===== config.mk =====
export PLATFORM = asap7
export DESIGN_NAME = mpadd_seq_flat
export DESIGN_NICKNAME = d
export VERILOG_FILES = /design/src/rtl/mpadd_if.sv /design/src/rtl/mpadd_seq.sv /design/src/flat_wrapper.sv
export SDC_FILE = /design/constraint.sdc
export NUM_CORES = 1
export LEC_CHECK = 0
export ABC_AREA = 1
export BUFFER_PORTS_ARGS = -buffer_cell BUFx4_ASAP7_75t_R
export CORE_MARGIN = 2.5
export CORE_UTILIZATION = 47
export CORNER = BC
export CTS_BUF_LIST = BUFx2_ASAP7_75t_R
export DETAILED_ROUTE_END_ITERATION = 16
export PLACE_DENSITY_LB_ADDON = 0.05
export SLEW_MARGIN = 20
export SYNTH_ARGS = -nofsm -noshare
export SYNTH_HDL_FRONTEND = slang
export SYNTH_SLANG_ARGS = --single-unit

===== constraint.sdc =====
# times in ps, capacitances in fF
create_clock -name clk -period 420 [get_ports clk]
set_input_delay 42 -clock clk [delete_from_list [all_inputs] [get_ports clk]]
set_output_delay 42 -clock clk [all_outputs]
set_load 0.5 [all_outputs]

===== src/rtl/mpadd_if.sv =====
// Handshake and operand bus for the sequential multi-word adder mpadd_seq.
interface mpadd_if #(parameter int LENW = 3);
    logic            start;
    logic [LENW-1:0] len;
    logic            cin;
    logic            in_valid;
    logic            in_ready;
    logic [15:0]     a;
    logic [15:0]     b;
    logic            out_valid;
    logic            out_ready;
    logic [15:0]     sum;
    logic            last;
    logic            cout;
    logic            busy;

    modport master (
        output start, len, cin, in_valid, a, b, out_ready,
        input  in_ready, out_valid, sum, last, cout, busy
    );

    modport slave (
        input  start, len, cin, in_valid, a, b, out_ready,
        output in_ready, out_valid, sum, last, cout, busy
    );
endinterface


===== src/rtl/mpadd_seq.sv =====
// Word-serial multi-precision adder: one 16-bit word per cycle, carry kept between words.
// Optional macro MPADD_SUBTRACT_EN adds a sub port selecting A + ~B + 1 per transaction.

// 16-bit carry-lookahead adder; g_out/p_out are the group generate/propagate
// so the caller can form the carry-out from its own registered carry.
module cla16 (
    input  logic [15:0] a,
    input  logic [15:0] b,
    input  logic        ci,
    output logic [15:0] s,
    output logic        g_out,
    output logic        p_out
);
    logic [15:0] g, p, cc;
    logic [3:0]  gg, gp, nc;

    always_comb begin
        g  = a & b;
        p  = a ^ b;
        gg = '0;
        gp = '0;
        cc = '0;
        for (int k = 0; k < 4; k++) begin
            gg[k] = g[4*k+3] | (p[4*k+3] & g[4*k+2]) | (p[4*k+3] & p[4*k+2] & g[4*k+1])
                  | (p[4*k+3] & p[4*k+2] & p[4*k+1] & g[4*k]);
            gp[k] = &p[4*k +: 4];
        end
        nc[0] = ci;
        nc[1] = gg[0] | (gp[0] & ci);
        nc[2] = gg[1] | (gp[1] & gg[0]) | (gp[1] & gp[0] & ci);
        nc[3] = gg[2] | (gp[2] & gg[1]) | (gp[2] & gp[1] & gg[0]) | (gp[2] & gp[1] & gp[0] & ci);
        for (int k = 0; k < 4; k++) begin
            cc[4*k] = nc[k];
            for (int j = 0; j < 3; j++)
                cc[4*k+j+1] = g[4*k+j] | (p[4*k+j] & cc[4*k+j]);
        end
        s     = p ^ cc;
        g_out = gg[3] | (gp[3] & gg[2]) | (gp[3] & gp[2] & gg[1]) | (gp[3] & gp[2] & gp[1] & gg[0]);
        p_out = &gp;
    end
endmodule

// state | meaning
// IDLE  | waiting for start; no input accepted
// RUN   | accepting A/B words into the one-entry output register
// DRAIN | final word registered; waiting for it to be taken
module mpadd_seq #(parameter int LENW = 3) (
    input  logic   clk,
    input  logic   rst,
`ifdef MPADD_SUBTRACT_EN
    input  logic   sub,
`endif
    mpadd_if.slave bus
);
    typedef enum logic [1:0] {IDLE, RUN, DRAIN} state_t;

    state_t          state, state_nxt;
    logic            c;
    logic [LENW-1:0] count, len_q;
    logic [15:0]     b_op, s_word;
    logic            g_word, p_word, carry_out;
    logic            accept, is_last, take;

`ifdef MPADD_SUBTRACT_EN
    logic sub_q;
    assign b_op = sub_q ? ~bus.b : bus.b;
`else
    assign b_op = bus.b;
`endif

    cla16 u_cla (.a(bus.a), .b(b_op), .ci(c), .s(s_word), .g_out(g_word), .p_out(p_word));

    assign carry_out    = g_word | (p_word & c);
    assign bus.in_ready = (state == RUN) && (!bus.out_valid || bus.out_ready);
    assign bus.busy     = (state != IDLE);
    assign accept       = bus.in_valid && bus.in_ready;
    assign is_last      = (count == len_q);
    assign take         = bus.out_valid && bus.out_ready;

    always_ff @(posedge clk or posedge rst) begin
        if (rst) state <= IDLE;
        else     state <= state_nxt;
    end

    always_comb begin
        state_nxt = state;
        case (state)
            IDLE:    if (bus.start)        state_nxt = RUN;
            RUN:     if (accept && is_last) state_nxt = DRAIN;
            DRAIN:   if (take)             state_nxt = IDLE;
            default:                       state_nxt = IDLE;
        endcase
    end

    always_ff @(posedge clk or posedge rst) begin
        if (rst) begin
            c             <= 1'b0;
            count         <= '0;
            len_q         <= '0;
            bus.sum       <= '0;
            bus.out_valid <= 1'b0;
            bus.last      <= 1'b0;
            bus.cout      <= 1'b0;
`ifdef MPADD_SUBTRACT_EN
            sub_q         <= 1'b0;
`endif
        end else begin
            if (state == IDLE && bus.start) begin
                len_q <= bus.len;
                count <= '0;
`ifdef MPADD_SUBTRACT_EN
                sub_q <= sub;
                c     <= sub ? 1'b1 : bus.cin;
`else
                c     <= bus.cin;
`endif
            end
            // Accept and output handshake together simply overwrite the word.
            if (accept) begin
                bus.sum       <= s_word;
                c             <= carry_out;
                bus.cout      <= carry_out;
                bus.out_valid <= 1'b1;
                bus.last      <= is_last;
                count         <= count + 1'b1;
            end else if (take) begin
                bus.out_valid <= 1'b0;
            end
        end
    end
endmodule


===== src/flat_wrapper.sv =====
// flat-port wrapper written by rule: the top's interface ports become plain ports
module mpadd_seq_flat 
#(parameter int LENW = 3)
  (clk, rst, bus_start, bus_len, bus_cin, bus_in_valid, bus_a, bus_b, bus_out_ready, bus_in_ready, bus_out_valid, bus_sum, bus_last, bus_cout, bus_busy);
  mpadd_if #(.LENW(LENW)) bus_i ();
  input  logic clk;
  input  logic rst;
  input wire logic [$bits(bus_i.start)-1:0] bus_start;
  input wire logic [$bits(bus_i.len)-1:0] bus_len;
  input wire logic [$bits(bus_i.cin)-1:0] bus_cin;
  input wire logic [$bits(bus_i.in_valid)-1:0] bus_in_valid;
  input wire logic [$bits(bus_i.a)-1:0] bus_a;
  input wire logic [$bits(bus_i.b)-1:0] bus_b;
  input wire logic [$bits(bus_i.out_ready)-1:0] bus_out_ready;
  output wire logic [$bits(bus_i.in_ready)-1:0] bus_in_ready;
  output wire logic [$bits(bus_i.out_valid)-1:0] bus_out_valid;
  output wire logic [$bits(bus_i.sum)-1:0] bus_sum;
  output wire logic [$bits(bus_i.last)-1:0] bus_last;
  output wire logic [$bits(bus_i.cout)-1:0] bus_cout;
  output wire logic [$bits(bus_i.busy)-1:0] bus_busy;
  assign bus_i.start = bus_start;
  assign bus_i.len = bus_len;
  assign bus_i.cin = bus_cin;
  assign bus_i.in_valid = bus_in_valid;
  assign bus_i.a = bus_a;
  assign bus_i.b = bus_b;
  assign bus_i.out_ready = bus_out_ready;
  assign bus_in_ready = bus_i.in_ready;
  assign bus_out_valid = bus_i.out_valid;
  assign bus_sum = bus_i.sum;
  assign bus_last = bus_i.last;
  assign bus_cout = bus_i.cout;
  assign bus_busy = bus_i.busy;
  mpadd_seq #(.LENW(LENW)) u_core (.clk(clk), .rst(rst), .bus(bus_i));
endmodule

==> results of run 1 <==
## critical path: stages, from the launching register on
cell         delay [ps]
DFFASRHQNx1          44
INVx1                13
FAx1                 15
INVx1                15
MAJx2                21
NOR2x1                8
OAI21x1              18
NAND3x1              15
NAND2x1              16
FAx1                 15
INVx1                12
FAx1                 19
FAx1                 22
XNOR2x2              30
NOR2x1                7
AO21x1               14
## cells in the mapped netlist, drive strengths merged
master	count
AO32	1
AOI21	5
NAND2	20
DFFASRHQN	28
NOR2	24
INV	43
XNOR2	8
AND2	8
MAJ	2
OA21	1
AO21	26
OR2	1
AND3	11
AND5	1
NAND3	4
FA	12
OAI21	7
OAI22	1
BUF	4
TIEHI	1
XOR2	9
## area by class of cell
class                      count  area [um^2]
sequential                    28         10.6
inverter                      43         1.94
tie                           28         1.22
clock inverter                 1       0.0729
multi-input combinational    141         16.2
fill                         341         21.1
timing repair buffer          61         6.23
tap                           56         1.63
clock buffer                   3        0.219
## cells in the final DEF, fill, tap and decap left out, drive strengths merged, types with 5 or more instances in the layout
cell type,n
XNOR2,8
DFFASRHQN,28
FA,12
INV,44
AND2,8
NAND2,20
AO21,26
BUF,64
TIEHI,28
NOR2,24
AND3,11
AOI21,5
XOR2,9
OAI21,7
## how the worst min path moves through the flow
stage / start / to / slack (ps)
floorplan: bus_cin / u_core.c$_DFFE_PP0P_ / 44
global placement: u_core.bus.sum[3]$_DFFE_PP0P_ / u_core.bus.sum[3]$_DFFE_PP0P_ / 48
detailed placement: u_core.bus.sum[3]$_DFFE_PP0P_ / u_core.bus.sum[3]$_DFFE_PP0P_ / 48
CTS: bus_len[2] / u_core.len_q[2]$_DFFE_PP0P_ / 15
global route: bus_len[1] / u_core.len_q[1]$_DFFE_PP0P_ / 14
finish: bus_len[1] / u_core.len_q[1]$_DFFE_PP0P_ / 17
## registers in the layout (all words and copies together) (netlist names)
register              count
u_core.bus.sum           16
u_core.count              3
u_core.len_q              3
u_core.state              2
u_core.bus.cout           1
u_core.bus.last           1
u_core.bus.out_valid      1
u_core.c                  1
## logic make-up after synthesis
kind of cell	count (synthesis)	synth area share, %
AND/OR/NAND/NOR	69	22.8
buffers and inverters	47	7.87
AO/OA/AOI/OAI	41	14.0
flip-flops	28	36.5
XOR/XNOR	17	9.37
adder cells (fa/ha/maj)	14	9.32
other	1	0.150
## power by group through the flow
stage                     Clock (mW)  Combinational, mW  Sequential (mW)
final                         0.0439              0.329            0.194
after global placement             0              0.331            0.198
after global routing          0.0476              0.348            0.197
after CTS                     0.0447              0.335            0.195
after floorplan                    0              0.226            0.196
after detailed placement           0              0.334            0.198
## through the flow
| step | utilization [%] | hold slack, ps | std cells |
|---|---|---|---|
| floorplan | - | 44.2 | 244 |
| global placement | 63.8 | 47.7 | 357 |
| finish | 64.3 | 16.7 | 361 |
| detailed placement | 63.8 | 47.8 | 357 |
| CTS | 64.3 | 15.4 | 361 |
| global route | 64.3 | 13.7 | 361 |
## per-layer routing
layer	vias to the layer above	GRT usage [%]	routed length, um
M7	-	0	0
M6	0	0	0
M5	0	2.65	51
M4	35	2.62	83
M3	115	8.32	262
M2	1105	9.01	216
M1	791	-	-
==> run_results.csv, run 1 <==
group,metric,value,unit
clocking,clock_path_buffers,2,
die,start_util,49.2,%
logic_synthesis,avgSynthCellArea,0.134,um^2
logic_synthesis,synth_top_area_share,36.5,%
critical_path,critPathKind,"reg2reg",
critical_path,crit_path_start,"u_core.c$_DFFE_PP0P_",
grt,grt_pass1_wl,981,um
clocking,cts_max_level,1,
critical_path,reg2reg_from,"u_core.c$_DFFE_PP0P_",
clocking,cts_sinks,28,
clocking,clk_pin_slew_worst_paths,37,ps
layout,drive_gt1_share,33.4,%
grt,overflow,0,
drt,routed_wl,614,um
sta,slew_violations,0,
drt,vias,2046,
power_and_ir_drop,cell_internal_pwr,359,uW
drt,drtIter0Drc,52,
placement,port_buffers,61,
die,die_w,12.9,um
die,rows,28,
power_and_ir_drop,power_density,14900,nW/um^2
power_and_ir_drop,power_frac_seq,34.3,%
clocking,insertion_delay,39,ps
layout,final_cell_area,38.1,um^2
drt,final_antenna_net_count,0,
drt,wire_per_inst,1.70,um
sta,rsz0062_at_grt,"false",
placement,dp_hpwl,525,um
outcome,outcome,"complete, no violations",
power_and_ir_drop,p_clk_share,7.7,%
sta,hold_viol_final,0,
logic_synthesis,mappedNetlistArea,29.1,um^2
die,coreArea,59.2,um^2
power_and_ir_drop,power,567,uW
layout,diodes,0,
clocking,post-cts-setup-buffer-count,0,
sta,worstMarginPinSlew,177,ps
layout,nets,359,
die,die-area,166,um^2
hold_path,hold_depth,2,
flow_run,drv_cap,0,
power_and_ir_drop,cellLeakagePower,20.3,nW
logic_synthesis,synthDistinctLibCells,27,
critical_path,reg2reg_to,"u_core.bus.sum[15]$_DFFE_PP0P_",
sta,setup_viol,0,
critical_path,crit_end,"u_core.bus.sum[15]$_DFFE_PP0P_",
logic_synthesis,synth-seq-cells,28,
clocking,cts-buffers-inserted,3,
sta,tns,0,ps
drt,vias_per_cell,5.67,
sta,fin_crit_sh,71.6,%
clocking,cts-root-buf,"BUFx2",
power_and_ir_drop,swShare,36.7,%
power_and_ir_drop,netSwitchingPower,208,uW
critical_path,reg2reg_depth,15,
clocking,cts-resized-gates,0,
clocking,cts_tree,"done",
die,die_h,12.9,um
hold_path,hp-class,"in2reg",
grt,track_usage,4.58,%
die,pin_count,62,
logic_synthesis,yosys_warnings,1,
sta,fin_ws,119,ps
sta,fmax,3.33,GHz
critical_path,cp.required,446,ps
logic_synthesis,synth.area.top_cells,"DFFASRHQNx1 (36%), FAx1 (8.4%), AO21x1 (7.2%)",
grt,grt_pass1_vias,1993,
critical_path,cp.arrival,327,ps
placement,placed_area,37.8,um^2
critical_path,crit_path_end_kind,"flop",
critical_path,crit_fanout,3,
placement,dp_slack,118,ps
sta,relSlewSlack,44.7,%
logic_synthesis,yosysTopAreaCell,"DFFASRHQNx1",
placement,gp_congestion,0.531,
grt,grt_max_degree,35,
power_and_ir_drop,irDropWorstVdd,2970,uV
critical_path,start_kind,"flop",
critical_path,regToRegSetupSlack,119,ps
drt,dr.pass1.iters,3,
drt,drc,0,
sta,min_period,301,ps
clocking,cts_hold_buf,0,
logic_synthesis,yosysSeqAreaShare,36.5,%
sta,fin_worst_skew,4.01,ps
layout,area_growth,30.9,%
logic_synthesis,synthCells,217,
power_and_ir_drop,p_comb_share,58.0,%
Note: power is estimated with default switching activity, not from simulation.
==> run 2: changes to the inputs <==
Settings changed: ABC_AREA 1 to 0.
Clock period 420 ps to 290 ps, I/O delays scaled along.
==> run_results.csv, run 2 <==
group,metric,value,unit
logic_synthesis,yosys-top-cells-count,"INVx1 (40), DFFASRHQNx1 (28), OA21x2 (17)",
logic_synthesis,synth.area.top_cells,"DFFASRHQNx1 (37%), FAx1 (8.6%), XOR2x2 (8.4%)",
logic_synthesis,synth_compound_area_share,15.4,%
logic_synthesis,async_flop_share,100,%
power_and_ir_drop,cellLeakagePower,22.2,nW
critical_path,cp.required,318,ps
critical_path,reg2reg_to,"u_core.bus.sum[11]$_DFFE_PP0P_",
die,die-area,164,um^2
placement,dp_hpwl,519,um
power_and_ir_drop,power,836,uW
grt,grt_max_degree,29,
die,start_util,49.0,%
drt,wire_per_inst,1.69,um
critical_path,path_cells,"INVx2 > FAx1 > INVx3 > MAJx2 > MAJx2 > MAJx2 > AO21x1 > BUFx3 > FAx1 > INVx1 > FAx1 > FAx1 > XOR2x2 > AND2x2 > AO21x1",
clocking,clk_pin_slew_worst_paths,37,ps
critical_path,crit_fanout,3,
placement,dp_slack,-23.6,ps
critical_path,cpPeakStageDelay,47,ps
drt,final_antenna_net_count,0,
logic_synthesis,synth-seq-cells,28,
drt,routed_wl,604,um
drt,drc,0,
drt,dr.pass1.iters,3,
clocking,cts_max_level,1,
sta,relSlewSlack,45.6,%
critical_path,path_buf_inv,4,
placement,gp_congestion,0.544,
logic_synthesis,ys.flop_type,"DFFASRHQNx1",
clocking,cts-buffers-inserted,3,
sta,rsz0062_at_grt,"true",
clocking,insertion_delay,39,ps
layout,largest_reg_flops,16,
grt,overflow,0,
critical_path,cp_common_cell,"FAx1",
layout,final_common_cell,"BUFx4",
grt,grt_pass1_vias,1940,
grt,track_usage,4.50,%
clocking,cts_sinks,28,
layout,largest-register,"u_core.bus.sum",
clocking,cts-resized-gates,0,
critical_path,start_kind,"flop",
layout,final_util,65.3,%
logic_synthesis,synth-xor-area-share,11.2,%
placement,placed_area,37.8,um^2
logic_synthesis,yosysTopAreaCell,"DFFASRHQNx1",
sta,slew_violations,0,
sta,holdWs,6.07,ps
critical_path,slowest_stage,"DFFASRHQNx1",
die,die_h,12.8,um
outcome,outcome,"finished with violations",
critical_path,critPathKind,"reg2reg",
layout,most-common-layout-cells,"BUFx4 (61), INVx1 (39), DFFASRHQNx1 (28), TIEHIx1 (28), OA21x2 (17)",
die,die_w,12.8,um
layout,reg_top3,"u_core.bus.sum: 16 flops, u_core.count: 3 flops, u_core.len_q: 3 flops",
sta,fin_worst_skew,3.15,ps
drt,vias_per_cell,5.55,
die,coreArea,58.4,um^2
critical_path,reg2reg_from,"u_core.c$_DFFE_PP0P_",
power_and_ir_drop,power_density,21900,nW/um^2
logic_synthesis,synth_top_area_share,37.1,%
sta,fmax,3.17,GHz
critical_path,critPathTopFamily,"adder cells",
clocking,cts_hold_buf,0,
die,rows,28,
outcome,violations,"negative setup slack",
critical_path,regToRegSetupSlack,-26,ps
sta,min_period,316,ps
critical_path,crit_path_end_kind,"flop",
sta,fin_crit_sh,109,%
logic_synthesis,synthCells,208,
placement,port_buffers,61,
logic_synthesis,yosysSeqAreaShare,37.1,%
sta,worstMarginPinSlew,174,ps
layout,area_growth,33.2,%
die,pin_count,62,
flow_run,drv_cap,0,
hold_path,hold_path_end,"u_core.len_q[2]$_DFFE_PP0P_",
logic_synthesis,mappedNetlistArea,28.6,um^2
logic_synthesis,yosys.area_share.simple,15.4,%
layout,drive_gt1_share,47.5,%
drt,vias,1982,
layout,final_cell_area,38.1,um^2
power_and_ir_drop,irDropWorstVdd,3180,uV
logic_synthesis,yosys_warnings,1,
hold_path,hp-class,"in2reg",
logic_synthesis,yosys.area_share.adder,12.2,%
clocking,cts-root-buf,"BUFx2",
layout,nets,355,
clocking,cts_tree,"done",
sta,hold_viol_final,0,
critical_path,crit_path_start,"u_core.c$_DFFE_PP0P_",
hold_path,hold_depth,2,
logic_synthesis,synthDistinctLibCells,28,
drt,drtIter0Drc,85,
clocking,post-cts-setup-buffer-count,0,
grt,grt_pass1_wl,950,um
logic_synthesis,synth_comb_area_leader,"simple AND/OR/NAND/NOR gates",
sta,fin_ws,-25.5,ps
clocking,clock_path_buffers,2,
layout,diodes,0,
logic_synthesis,synth.most_common_cell,"INVx1",
hold_path,min_from,"bus_len[2]",
critical_path,reg2reg_depth,15,
logic_synthesis,avgSynthCellArea,0.138,um^2
sta,setup_viol,6,
critical_path,cp.arrival,344,ps
run 2: cell count changes after synthesis, moves of 4 or more:
cell and delta:
MAJx2 +6, OR2x2 +5, NOR2x1 -21, AND3x1 -5, AO21x1 -15, OA21x2 +16, XOR2x2 +6, AOI21x1 -4
run 2: routing by layer:
layer  vias to the layer above  track usage, %  wire length, um
M2                        1058            8.54              205
M4                          33            2.52               76
M5                           0            3.06               63
M1                         783               -                -
M6                           0               0                0
M7                           -               0                0
M3                         108            8.15              259
run 2: how the worst max path moves through the flow:
stage	depth (start not counted)	end
floorplan	16	u_core.bus.sum[15]$_DFFE_PP0P_
CTS	15	u_core.bus.sum[11]$_DFFE_PP0P_
finish	15	u_core.bus.sum[11]$_DFFE_PP0P_
global route	15	u_core.bus.sum[11]$_DFFE_PP0P_
global placement	15	u_core.bus.sum[15]$_DFFE_PP0P_
detailed placement	15	u_core.bus.sum[15]$_DFFE_PP0P_
run 2: cell families (layout without fill, tap and decap cells):
group                      after synthesis  after routing
and+or+nand+nor                         49             49
AOI/OAI and AO/OA                       42             42
DFF                                     28             28
adders and majority gates               20             20
buffers and inverters                   48            114
other                                    1             28
xor gates and xnor gates                20             20
run 2: report_power, final:
group	total (mW)	internal, mW	leakage (nW)	switching [mW]
clock network	0.0635	0.0165	0.179	0.0471
registers	0.293	0.248	3.33	0.0449
logic	0.480	0.291	18.7	0.190
total	0.836	0.555	22.2	0.282
run 2: area by class of cell:
class	count	area, um^2
fillers	347	20.3
multi-input cells	131	15.5
flip-flops and latches	28	10.6
repair buffers	69	6.98
inverters	41	1.84
well taps	56	1.63
tie cells	28	1.22
clock buffers	3	0.219
clock inverters	1	0.0729
run 2: through the flow:
| stage | std cells | TNS (ps) |
|---|---|---|
| after floorplan | 235 | -72.1 |
| after global placement | 353 | -66.3 |
| after detailed placement | 353 | -88.1 |
| after CTS | 357 | -101 |
| after global routing | 357 | -167 |
| final | 357 | -92.0 |
==> run 3: changes to the inputs <==
Settings changed: SKIP_CTS_REPAIR_TIMING set to 1.
==> run_results.csv, run 3 (synthesis results as in run 2) <==
group,metric,value,unit
layout,final_cell_area,38.1,um^2
grt,track_usage,4.51,%
layout,largest_reg_flops,16,
die,pin_count,62,
drt,vias_per_cell,5.54,
drt,vias,1979,
placement,dp_slack,-23.6,ps
drt,routed_wl,604,um
flow_run,drv_cap,0,
placement,port_buffers,61,
die,die_w,12.8,um
clocking,insertion_delay,39,ps
layout,nets,355,
placement,placed_area,37.8,um^2
sta,fin_ws,-26.4,ps
drt,wl_m2,206,um
critical_path,crit_fanout,3,
critical_path,critPathKind,"reg2reg",
sta,worstMarginPinSlew,174,ps
die,die-area,164,um^2
layout,reg_top3,"u_core.bus.sum: 16 flops, u_core.count: 3 flops, u_core.len_q: 3 flops",
sta,fin_worst_skew,3.06,ps
placement,gp_congestion,0.544,
power_and_ir_drop,irDropWorstVdd,3180,uV
outcome,outcome,"finished with violations",
power_and_ir_drop,power_frac_seq,35.0,%
drt,wire_per_inst,1.69,um
drt,final_antenna_net_count,0,
layout,area_growth,33.2,%
die,rows,28,
grt,grt_pass1_vias,1955,
hold_path,hold_depth,2,
clocking,cts_max_level,1,
critical_path,start_kind,"flop",
critical_path,crit_path_end_kind,"flop",
sta,setup_viol,7,
drt,dr_wl_m4,75,um
clocking,clock_path_buffers,2,
power_and_ir_drop,p_comb_share,57.5,%
outcome,violations,"negative setup slack",
critical_path,cp.required,318,ps
sta,fin_crit_sh,109,%
critical_path,reg2reg_depth,15,
power_and_ir_drop,swShare,33.7,%
grt,grt_max_degree,29,
clocking,cts_tree,"done",
hold_path,hold_path_end,"u_core.len_q[2]$_DFFE_PP0P_",
critical_path,cp.arrival,344,ps
grt,grt_pass1_wl,954,um
sta,min_period,316,ps
power_and_ir_drop,cellLeakagePower,22.2,nW
power_and_ir_drop,power_density,21900,nW/um^2
sta,tns,-97.7,ps
critical_path,regToRegSetupSlack,-26,ps
power_and_ir_drop,cell_internal_pwr,555,uW
sta,hold_viol_final,0,
sta,relSlewSlack,45.5,%
layout,diodes,0,
layout,most-common-layout-cells,"BUFx4 (61), INVx1 (39), DFFASRHQNx1 (28), TIEHIx1 (28), OA21x2 (17)",
drt,drc,0,
layout,final_common_cell,"BUFx4",
critical_path,reg2reg_to,"u_core.bus.sum[11]$_DFFE_PP0P_",
hold_path,min_from,"bus_len[2]",
hold_path,hp-class,"in2reg",
drt,routed-wl-m3,259,um
drt,drtIter0Drc,88,
power_and_ir_drop,p_clk_share,7.6,%
die,start_util,49.0,%
die,coreArea,58.4,um^2
sta,fmax,3.16,GHz
clocking,cts_sinks,28,
drt,dr.pass1.iters,3,
grt,overflow,0,
power_and_ir_drop,power,837,uW
sta,rsz0062_at_grt,"true",
clocking,cts-root-buf,"BUFx2",
die,die_h,12.8,um
power_and_ir_drop,netSwitchingPower,282,uW
critical_path,reg2reg_from,"u_core.c$_DFFE_PP0P_",
layout,drive_gt1_share,47.5,%
layout,largest-register,"u_core.bus.sum",
placement,dp_hpwl,519,um
clocking,cts-buffers-inserted,3,
clocking,clk_pin_slew_worst_paths,37,ps
sta,slew_violations,0,
layout,final_util,65.3,%
## run 3: cell counts in the layout (fill, tap and decap cells not counted)
No cell type changed its count.
## run 3: worst max-delay path, cell delays in order (launching register included)
cell	delay, ps
DFFASRHQNx1	47
INVx2	9
FAx1	23
INVx3	10
MAJx2	20
MAJx2	18
MAJx2	19
AO21x1	18
BUFx3	16
FAx1	16
INVx1	12
FAx1	24
FAx1	19
XOR2x2	27
AND2x2	14
AO21x1	11
## run 3: power by group through the flow
stage | clock network [mW] | logic (mW) | registers, mW
2_1_floorplan | 0 | 0.338 | 0.286
3_3_place_gp | 0 | 0.483 | 0.297
3_5_place_dp | 0 | 0.486 | 0.298
4_1_cts | 0.0645 | 0.488 | 0.293
5_1_grt | 0.0684 | 0.506 | 0.298
6_report | 0.0634 | 0.481 | 0.293
## run 3: layer usage
metal / vias up / GRT usage, % / share of wire (%)
M6: 0 / 0 / 0
M4: 33 / 2.52 / 12
M7: - / 0 / 0
M1: 783 / - / -
M5: 0 / 3.06 / 10
M3: 106 / 8.15 / 43
M2: 1057 / 8.61 / 34
## run 3: stage by stage
step                      hold WS (ps)  cells
after floorplan                   33.9    235
after global placement            38.3    353
after detailed placement          38.4    353
after CTS                         4.86    357
after global routing              2.71    357
final                             6.07    357
## run 3: worst max-delay path by stage
stage | start | end | slack (ps) | cells after the start
2_1_floorplan | u_core.c$_DFFE_PP0P_ | u_core.bus.sum[15]$_DFFE_PP0P_ | -28 | 16
3_3_place_gp | u_core.c$_DFFE_PP0P_ | u_core.bus.sum[15]$_DFFE_PP0P_ | -19 | 15
3_5_place_dp | u_core.c$_DFFE_PP0P_ | u_core.bus.sum[15]$_DFFE_PP0P_ | -24 | 15
4_1_cts | u_core.c$_DFFE_PP0P_ | u_core.bus.sum[11]$_DFFE_PP0P_ | -29 | 15
5_1_grt | u_core.c$_DFFE_PP0P_ | u_core.bus.sum[11]$_DFFE_PP0P_ | -37 | 15
6_report | u_core.c$_DFFE_PP0P_ | u_core.bus.sum[11]$_DFFE_PP0P_ | -26 | 15
## run 3: final cells by class
class | instances | area [um^2]
well taps | 56 | 1.63
inverters | 41 | 1.84
clock buffers | 3 | 0.219
clock inverters | 1 | 0.0729
tie cells | 28 | 1.22
flip-flops and latches | 28 | 10.6
fillers | 347 | 20.3
repair buffers | 69 | 6.98
multi-input cells | 131 | 15.5
